[config.mk]
export PLATFORM = ihp-sg13g2
export DESIGN_NAME = seg7_scan_driver
export DESIGN_NICKNAME = d
export VERILOG_FILES = /design/src/rtl/seg7_scan_driver.sv
export SDC_FILE = /design/constraint.sdc
export NUM_CORES = 1
export LEC_CHECK = 0
export ABC_AREA = 1
export BUFFER_PORTS_ARGS = -buffer_cell sg13g2_buf_2
export CELL_PAD_IN_SITES_DETAIL_PLACEMENT = 1
export CELL_PAD_IN_SITES_GLOBAL_PLACEMENT = 2
export CORE_MARGIN = 24
export CORE_UTILIZATION = 42
export CTS_CLUSTER_DIAMETER = 60
export CTS_CLUSTER_SIZE = 6
export DETAILED_ROUTE_END_ITERATION = 7
export PLACE_DENSITY_LB_ADDON = 0.15
export SYNTH_ARGS = -nofsm -noshare
export SYNTH_HDL_FRONTEND = slang
export SYNTH_SLANG_ARGS = --single-unit
[constraint.sdc]
create_clock -name clk -period 2.92 [get_ports clk]
set_input_delay 0.438 -clock clk [delete_from_list [all_inputs] [get_ports clk]]
set_output_delay 0.438 -clock clk [all_outputs]
set_load 0.02 [all_outputs]
[src/rtl/seg7_scan_driver.sv]
// Time-multiplexed hex seven-segment driver with double-buffered display content,
// leading-zero blanking, per-digit blink and configurable pin polarity.
module seg7_scan_driver #(
  parameter int NUM_DIGITS     = 6,
  parameter int SCAN_DIV       = 50000,
  parameter int GUARD          = 2,
  parameter int BLINK_FRAMES   = 64,
  parameter int SEG_ACTIVE_LOW = 1,
  parameter int DIG_ACTIVE_LOW = 1
) (
  input  logic                    clk,
  input  logic                    rst_n,
  input  logic                    load,
  input  logic [4*NUM_DIGITS-1:0] value,
  input  logic [NUM_DIGITS-1:0]   dp_mask,
  input  logic [NUM_DIGITS-1:0]   blink_mask,
  input  logic                    blank_lz_en,
  output logic [6:0]              seg_out,
  output logic                    dp_out,
  output logic [NUM_DIGITS-1:0]   digit_en,
  output logic                    frame_pulse
);

  localparam int CNT_W = (SCAN_DIV > 1) ? $clog2(SCAN_DIV) : 1;
  localparam int IDX_W = (NUM_DIGITS > 1) ? $clog2(NUM_DIGITS) : 1;
  localparam int FRM_W = $clog2(BLINK_FRAMES + 1);

  localparam logic [CNT_W-1:0] CNT_LAST  = CNT_W'(SCAN_DIV - 1);
  localparam logic [CNT_W-1:0] CNT_GUARD = CNT_W'(GUARD);
  localparam logic [IDX_W-1:0] IDX_LAST  = IDX_W'(NUM_DIGITS - 1);
  localparam logic [FRM_W-1:0] FRM_LAST  = FRM_W'(BLINK_FRAMES - 1);

  // XOR masks applied last; they double as the "unlit / deasserted" reset values.
  localparam logic [6:0]            SEG_INV = (SEG_ACTIVE_LOW != 0) ? 7'h7F : 7'h00;
  localparam logic                  DP_INV  = (SEG_ACTIVE_LOW != 0);
  localparam logic [NUM_DIGITS-1:0] DIG_INV = (DIG_ACTIVE_LOW != 0) ? '1 : '0;

  logic [CNT_W-1:0]        r_cnt;
  logic [IDX_W-1:0]        r_idx;
  logic [FRM_W-1:0]        r_frm;
  logic                    r_blink_phase;
  logic                    r_pending;

  logic [4*NUM_DIGITS-1:0] r_act_val, r_shd_val;
  logic [NUM_DIGITS-1:0]   r_act_dp, r_shd_dp;
  logic [NUM_DIGITS-1:0]   r_act_blink, r_shd_blink;
  logic                    r_act_lz, r_shd_lz;

  logic [6:0]              r_seg;
  logic                    r_dp;
  logic [NUM_DIGITS-1:0]   r_dig;
  logic                    r_frame_pulse;

  logic                    w_slot_end;
  logic                    w_boundary;
  logic                    w_guard;
  logic                    w_blinked;
  logic                    w_lz;
  logic [4*NUM_DIGITS-1:0] w_val_sh;
  logic [NUM_DIGITS-1:0]   w_dp_sh;
  logic [NUM_DIGITS-1:0]   w_bl_sh;
  logic [NUM_DIGITS-1:0]   w_onehot;
  logic [6:0]              w_seg_hi;
  logic                    w_dp_hi;
  logic [NUM_DIGITS-1:0]   w_dig_hi;

  function automatic logic [6:0] hex_to_seg(input logic [3:0] nib);
    logic [6:0] seg;
    case (nib)
      4'h0: seg = 7'h7E;
      4'h1: seg = 7'h30;
      4'h2: seg = 7'h6D;
      4'h3: seg = 7'h79;
      4'h4: seg = 7'h33;
      4'h5: seg = 7'h5B;
      4'h6: seg = 7'h5F;
      4'h7: seg = 7'h70;
      4'h8: seg = 7'h7F;
      4'h9: seg = 7'h7B;
      4'hA: seg = 7'h77;
      4'hB: seg = 7'h1F;
      4'hC: seg = 7'h4E;
      4'hD: seg = 7'h3D;
      4'hE: seg = 7'h4F;
      default: seg = 7'h47;
    endcase
    return seg;
  endfunction

  assign w_slot_end = (r_cnt == CNT_LAST);
  assign w_boundary = w_slot_end && (r_idx == IDX_LAST);

  always_comb begin
    // Shifting the selected digit down to bit 0 also makes the leading-zero
    // test trivial: the digit is blank when nothing remains at or above it.
    w_val_sh  = r_act_val >> {r_idx, 2'b00};
    w_dp_sh   = r_act_dp >> r_idx;
    w_bl_sh   = r_act_blink >> r_idx;
    w_onehot  = NUM_DIGITS'(1) << r_idx;
    w_guard   = (r_cnt < CNT_GUARD);
    w_blinked = r_blink_phase && w_bl_sh[0];
    w_lz      = r_act_lz && (r_idx != '0) && (w_val_sh == '0);
    w_seg_hi  = (w_guard || w_blinked || w_lz) ? 7'h00 : hex_to_seg(w_val_sh[3:0]);
    w_dp_hi   = !w_guard && !w_blinked && w_dp_sh[0];
    w_dig_hi  = w_guard ? '0 : w_onehot;
  end

  always_ff @(posedge clk or negedge rst_n) begin
    if (!rst_n) begin
      r_cnt         <= '0;
      r_idx         <= '0;
      r_frm         <= '0;
      r_blink_phase <= 1'b0;
      r_pending     <= 1'b0;
      r_act_val     <= '0;
      r_act_dp      <= '0;
      r_act_blink   <= '0;
      r_act_lz      <= 1'b0;
      r_shd_val     <= '0;
      r_shd_dp      <= '0;
      r_shd_blink   <= '0;
      r_shd_lz      <= 1'b0;
      r_seg         <= SEG_INV;
      r_dp          <= DP_INV;
      r_dig         <= DIG_INV;
      r_frame_pulse <= 1'b0;
    end else begin
      r_frame_pulse <= w_boundary;

      if (w_slot_end) begin
        r_cnt <= '0;
        r_idx <= (r_idx == IDX_LAST) ? '0 : r_idx + 1'b1;
      end else begin
        r_cnt <= r_cnt + 1'b1;
      end

      if (w_boundary) begin
        if (r_frm == FRM_LAST) begin
          r_frm         <= '0;
          r_blink_phase <= ~r_blink_phase;
        end else begin
          r_frm <= r_frm + 1'b1;
        end
      end

      // A load on the boundary bypasses the shadow so it is never lost.
      if (load && w_boundary) begin
        r_act_val   <= value;
        r_act_dp    <= dp_mask;
        r_act_blink <= blink_mask;
        r_act_lz    <= blank_lz_en;
        r_pending   <= 1'b0;
      end else if (load) begin
        r_shd_val   <= value;
        r_shd_dp    <= dp_mask;
        r_shd_blink <= blink_mask;
        r_shd_lz    <= blank_lz_en;
        r_pending   <= 1'b1;
      end else if (w_boundary && r_pending) begin
        r_act_val   <= r_shd_val;
        r_act_dp    <= r_shd_dp;
        r_act_blink <= r_shd_blink;
        r_act_lz    <= r_shd_lz;
        r_pending   <= 1'b0;
      end

      r_seg <= w_seg_hi ^ SEG_INV;
      r_dp  <= w_dp_hi ^ DP_INV;
      r_dig <= w_dig_hi ^ DIG_INV;
    end
  end

  assign seg_out     = r_seg;
  assign dp_out      = r_dp;
  assign digit_en    = r_dig;
  assign frame_pulse = r_frame_pulse;

endmodule

Yosys cells after proc, flatten, opt, wreduce, memory -nomap -nowiden
Memories as Yosys holds them, arrays and structs flattened. Index checks and enable logic that the tools add are counted.

Bits of input ports: 40. Register bits after elaboration: 117. ROM bits: 112. Word-level logic and storage cells: 74. Memories: 1. Output and inout port bits: 15.

Memories: (name not given) (words 16, bits a word 7, rd ports 1, clocked after memory_dff 0, write ports 0, line 69) `case (nib)`.

Add/sub/neg operators: 3. Reductions and logical operators: 19. Shifts and indexed selects: 4. Eq/ne operators: 4. Bitwise logic cells: 5. $lt $le $gt $ge: 1. Muxes and demuxes: 20.

Operator list (number): $mux W24 (3); $mux W6 (7); $logic_not A24 Y1 (1); $shr A24 B5 Y24 (1); $add A16 B1 Y16 const B (1); $eq A16 B16 Y1 const B (1); $lt A16 B2 Y1 const B (1); $mux W16 (1); $mux W7 (2); $shr A6 B3 Y1 (2); $logic_and A1 B1 Y1 (8); $add A7 B1 Y7 const B (1); $eq A7 B6 Y1 const B (1); $not A7 Y7 (1); $mux W1 (6); $not A6 Y6 (1); $reduce_and A2 Y1 (3); $reduce_bool A3 Y1 (2); $shl A1 B3 Y6 const A (1); $add A3 B1 Y3 const B (1); $eq A3 B3 Y1 const B (1); $mux W3 (1); $not A1 Y1 (3); $logic_not A1 Y1 (2); 3 further kinds (4).

Depth between registers and ports, before layout
Depth after elaboration: 6. Gate-level depth with buffers: 14. Gate-level depth less buffers: 12.

Worst setup path before layout
OpenSTA, ideal clock, no wires.

Kind: register -> register. Start point: reg r_cnt[10]. End point: reg r_act_blink[0]. Setup time: 122 ps. Required time: 2798 ps. Arrival: 1329 ps. Buffers on the path: 3. Stages on the path, launching flop included: 12. Clock period less this slack: 1450 ps. Slack: 1470 ps. Cell sequence: dfrbpq_1 -> nor2_1 -> nand3_1 -> nor3_1 -> and2_1 -> and2_1 -> buf_2 -> nand2_1 -> a21oi_1 -> buf_2 -> buf_1 -> mux2_1.

Word-level cells in the longest chain between the ends: 5. Elaborated cells on any way between the ends: 8. Those cells by class: 2 x eq/ne; 1 x mux; 5 x reduce/logical.

Ends and longest elaborated chain: start: declaration (line 38) `logic [CNT_W-1:0] r_cnt;`; start signal: assignment (line 134) `r_cnt <= r_cnt + 1'b1;`; $eq A16 B16 Y1 * (line 90) `assign w_slot_end = (r_cnt == CNT_LAST);`; $logic_and A1 B1 Y1 * (line 91) `assign w_boundary = w_slot_end && (r_idx == IDX_LAST);`; $logic_and A1 B1 Y1, on equally long branches (line 147, 159); $ne A2 B1 Y1 (no source line) / $reduce_bool A2 Y1 (equally long branches); $reduce_and A2 Y1 (no source line); end signal: assignment (line 150) `r_act_blink <= blink_mask;`; end signal: assignment (line 162) `r_act_blink <= r_shd_blink;`; end: declaration (line 46) `logic [NUM_DIGITS-1:0] r_act_blink, r_shd_blink;`.

Every way passes the cells marked *; elsewhere a longest branch is shown, timed or not. A chain may end at the register's enable or synchronous reset.

Worst setup path in the final report
Start point: reg r_cnt[12]. End point: reg r_shd_val[13].

Word-level cells in the longest chain between the ends: 5.

Ends and longest elaborated chain: $eq A16 B16 Y1 (line 90); $logic_and A1 B1 Y1 (line 91); $logic_and A1 B1 Y1 (line 147) `if (load && w_boundary) begin`; $not A1 Y1 (no source line); $reduce_and A2 Y1 (no source line); end signal: assignment (line 154) `r_shd_val <= value;`; end: declaration (line 44) `logic [4*NUM_DIGITS-1:0] r_act_val, r_shd_val;`.

No other way between the ends.

==> results.txt <==
TritonCTS built the clock tree. Unique cell type count in the Yosys netlist: 28. In this run the cell area of the synthesized design comes to 10200 sq um.

OpenSTA, run right after detailed placement, puts the worst setup slack at 0.700 ns. The power per unit of standard cell area is 370 nW/um^2, and the remaining design rule violation count is 0. After floorplanning, the core was divided into 40 placement rows.

The endpoint identified for the worst register-to-register timing path is r_shd_val[13]$_DFFE_PN0P_. The number of cells traversed by the worst register-to-register path works out to 12. The worst setup path is launched from a register. The critical path starts at r_cnt[12]$_DFF_PN0_. The mean instance size in the synthesized netlist works out to 16.0 sq um. Setup repair after global routing left no endpoint under its margin. The initial utilization of the core area, before any placement, comes to 43.4%. Entering global routing, the biggest net connects 17 pins. The first global-routing pass estimated 31800 um of wire. For the number of antenna violations at the first check in global routing, the log shows 0. The flow ran to the end, but the final reports show violations. For the final routed database, the setup TNS stands at 0 ns. Net switching is 15.7% of the power. Summed over all cells, the static leakage comes to 705 nW. For the global-route usage over all layers, the log shows 6.60%. Of all nets on the critical path, the largest fanout is 8.

The analysis attributes to net switching a power of 722 uW. After detailed routing, no signal wire sits above Metal4. Data on the critical path is required at its endpoint by 3.15 ns.

Detailed placement finished with a half-perimeter wire length of 15300 um. The relative max-transition margin is 80.5%. The tools report the detailed-routing wirelength on Metal2 as 10800 um. The repair_antennas step left the layout with diodes totalling 0. Among cell families on the critical path, the largest total delay comes from simple AND/OR/NAND/NOR gates. The tools report the portion of total power attributed to the clock network as 49.4%. For flop-to-flop paths, the worst setup slack is 0.74 ns. The tools report the clock sink count as 117. Highest-delay cell along the critical path: sg13g2_nand3_1. The hold-fix buffer count after cts was 0; the violation count after the first detailed-route iteration was 172. The checks that failed: fanout limit. The run gives 681 as the post-synthesis net count. The internal power component was 3.87 mW; the post-cts gate resize count was 0.

Library cell used as clock root buffer: sg13g2_buf_8. Routability-driven placement finished with a final weighted congestion of 0.515. After detailed routing, the Metal4 layer carries 165 um of wire. The total number of nets in the final design came out at 810. At the pin with the least slew margin, the transition time is 0.489 ns. Count of yosys warnings during synthesis: 1. Setup violations remaining at the end of the flow were counted as 0.

Latest clock arrival within the worst-skew pair: 0.37 ns. The share of cells above drive strength 1 was 15.1%; the length of the first detailed-routing pass in iterations was 7. The setup path with the least slack is of type register to register. The count of endpoints failing hold in the final timing report was 0; the via count of the first global-routing pass was 5013.

Counting the buffers created by CTS gives 49. The number of max-fanout violations in the final report came out at 1. The per-cell via count in the routed design was 5.89. Walking the worst path, the cells encountered are inv_1 -> nand3_1 -> nor3_1 -> nand3_1 -> nor2_1 -> nand2_2 -> nand2_1 -> buf_1 -> buf_2 -> buf_1 -> nand2_1 -> o21ai_1. Compared with the post-synthesis result, the final layout area differs by 21.5%. The share of total power dissipated in sequential elements is 48.1%.

The tool flagged a number of max-cap violations equal to 0. For the gate count after technology mapping, the log shows 641. In this run the worst setup path terminates at r_shd_val[13]$_DFFE_PN0P_. The H-tree was split into 5 levels. After clock tree synthesis, the clock-pin slew on the worst setup and hold paths is 0.02 ns.

In this run the post-CTS setup repair buffer count came out at 0. Setup slack on the critical path of the routed design comes to 0.738 ns. After detailed routing, the Metal3 layer carries 9070 um of wire. The worst stage delay on the critical path was 0.37 ns; the floorplan die area was 41600 sq um.

Measured along the x axis, the die boundary spans 204 um. The path class of the tightest hold or removal check is input port to register. Combinational cells account for 2.5% of the total power.

Sequential elements use 56.1% of the synthesized area. For this design the top-level I/O count stands at 55. The post-synthesis register bit count was 117. The clock arrives with 0.00579 ns of skew.

The die is 204 um tall. The number of buffers and inverters on the critical path is 4. In this run the number of cells on the critical path is 12. Data arrives at the worst endpoint at 2.41 ns. The overall via count from detail_route came out at 4590. The tools report the number of pins with negative max-slew slack in the final report as 0. The area of the placeable core came out at 23600 sq um. Total power for the finished layout comes to 4.59 mW. In the finished design, the share of the clock period the worst path needs comes to 74.7%. The smallest clock period supported by the final layout is computed as 2.18 ns. The logs give 458 MHz for the upper clock frequency limit and 20000 um for the wire length after detailed routing.

Detailed-route wire length per cell: 25.7 um. Remaining global-route overflow: 0. The worst setup path is captured at a register. Across the placement rows, the number of tap cells is 0. IR analysis of the VDD net gives a maximum drop of 0.00422 V. During placement, the flow inserted port buffers numbering 54.

The startpoint of the worst-slack reg-to-reg timing path was r_cnt[12]$_DFF_PN0_. The tools report the clock tree buffer depth as 3. The detail route stage leaves a number of antenna-violating nets equal to 0.
through the flow:
step	utilization (%)	cells	area, sq um	hold slack [ns]
3_5_place_dp	46.0	719	10900	0.272
4_1_cts	52.7	779	12400	0.239
5_1_grt	52.7	779	12400	0.246
6_report	52.7	779	12400	0.265
2_1_floorplan	-	641	10200	0.249
3_3_place_gp	46.0	719	10900	0.260
power groups by stage:
stage / clock (mW) / combinational [mW] / sequential, mW
after floorplan: 0 / 0.0551 / 2.22
after global placement: 0 / 0.112 / 2.22
after detailed placement: 0 / 0.117 / 2.22
after CTS: 2.29 / 0.118 / 2.21
after global routing: 2.38 / 0.134 / 2.21
final: 2.27 / 0.115 / 2.21
Yosys cell counts:
master,count,share of area (%)
sg13g2_o21ai_1,114,10
sg13g2_nor2_2,2,0.21
sg13g2_a21o_1,2,0.25
sg13g2_a21oi_1,16,1.4
sg13g2_and3_1,3,0.37
sg13g2_inv_2,1,0.071
sg13g2_nor4_1,4,0.43
sg13g2_xnor2_1,10,1.4
sg13g2_and2_1,2,0.18
sg13g2_nand2b_1,3,0.27
sg13g2_a22oi_1,9,0.95
sg13g2_inv_1,94,5.0
sg13g2_nor2b_1,8,0.71
sg13g2_nor3_1,11,0.98
sg13g2_nand4_1,5,0.53
sg13g2_buf_2,19,1.7
sg13g2_nor2_1,33,2.3
sg13g2_xor2_1,4,0.57
sg13g2_buf_4,1,0.14
sg13g2_nand2_2,4,0.43
sg13g2_nand3_1,14,1.2
sg13g2_nor2b_2,1,0.12
sg13g2_nand3b_1,1,0.12
sg13g2_mux2_1,24,4.3
sg13g2_nor3_2,3,0.48
sg13g2_nand2_1,122,8.7
sg13g2_buf_1,14,0.99
sg13g2_dfrbpq_1,117,56
worst register-to-register path: cells and delay by family (launching register included):
family,cells,stage delay [ns]
AO/OA/AOI/OAI,1,0.05
AND/OR/NAND/NOR,7,1.28
flip-flops,1,0.18
buffers and inverters,4,0.52
worst min path at each step:
| stage | start | to | slack (ns) | cells after the start |
|---|---|---|---|---|
| global placement | r_frm[6]$_DFFE_PN0P_ | r_frm[6]$_DFFE_PN0P_ | 0.26 | 2 |
| global route | value[1] | r_shd_val[1]$_DFFE_PN0P_ | 0.25 | 3 |
| CTS | dp_mask[4] | r_shd_dp[4]$_DFFE_PN0P_ | 0.24 | 3 |
| finish | value[1] | r_shd_val[1]$_DFFE_PN0P_ | 0.26 | 3 |
| floorplan | r_frm[6]$_DFFE_PN0P_ | r_frm[6]$_DFFE_PN0P_ | 0.25 | 2 |
| detailed placement | r_frm[6]$_DFFE_PN0P_ | r_frm[6]$_DFFE_PN0P_ | 0.27 | 2 |
state kept, by name, summed over array words and instances, names as in the netlist, 3 cells and up:
signal and flops:
r_cnt 16, r_act_val 24, r_shd_blink 6, r_shd_dp 6
r_act_dp 6, r_frm 7, digit_en 6, r_idx 3
r_act_blink 6, r_shd_val 24, seg_out 7
logic make-up after synthesis:
family | count (synthesis) | synth area share, %
AND/OR/NAND/NOR | 216 | 17.1
AO/OA/AOI/OAI | 141 | 12.7
buffers and inverters | 129 | 7.90
flip-flops | 117 | 56.1
multiplexers | 24 | 4.26
XOR/XNOR | 14 | 1.99
cells in the final DEF, fill, tap and decap left out, drive strengths merged:
cell type,count
nor3,14
a22oi,9
and2,2
mux2,24
a21o,2
nor2b,9
xnor2,10
nand2b,3
dfrbpq,117
a21oi,16
nor4,4
inv,106
xor2,4
and3,3
buf,161
nor2,35
nand3b,1
o21ai,114
nand2,126
nand3,14
nand4,5
cell type report:
class	count	area (sq um)
Timing Repair Buffer	112	918
Clock inverter	11	59.9
Inverter	95	519
Multi-Input combinational cell	395	3690
Clock buffer	49	1500
Fill cell	1586	11200
Sequential cell	117	5730
per-layer routing:
layer,track usage [%],vias up
Metal5,0,-
Metal4,0,0
Metal3,10.8,38
Metal2,16.2,2121
Metal1,-,2431
Power figures use the tool's default switching activity.
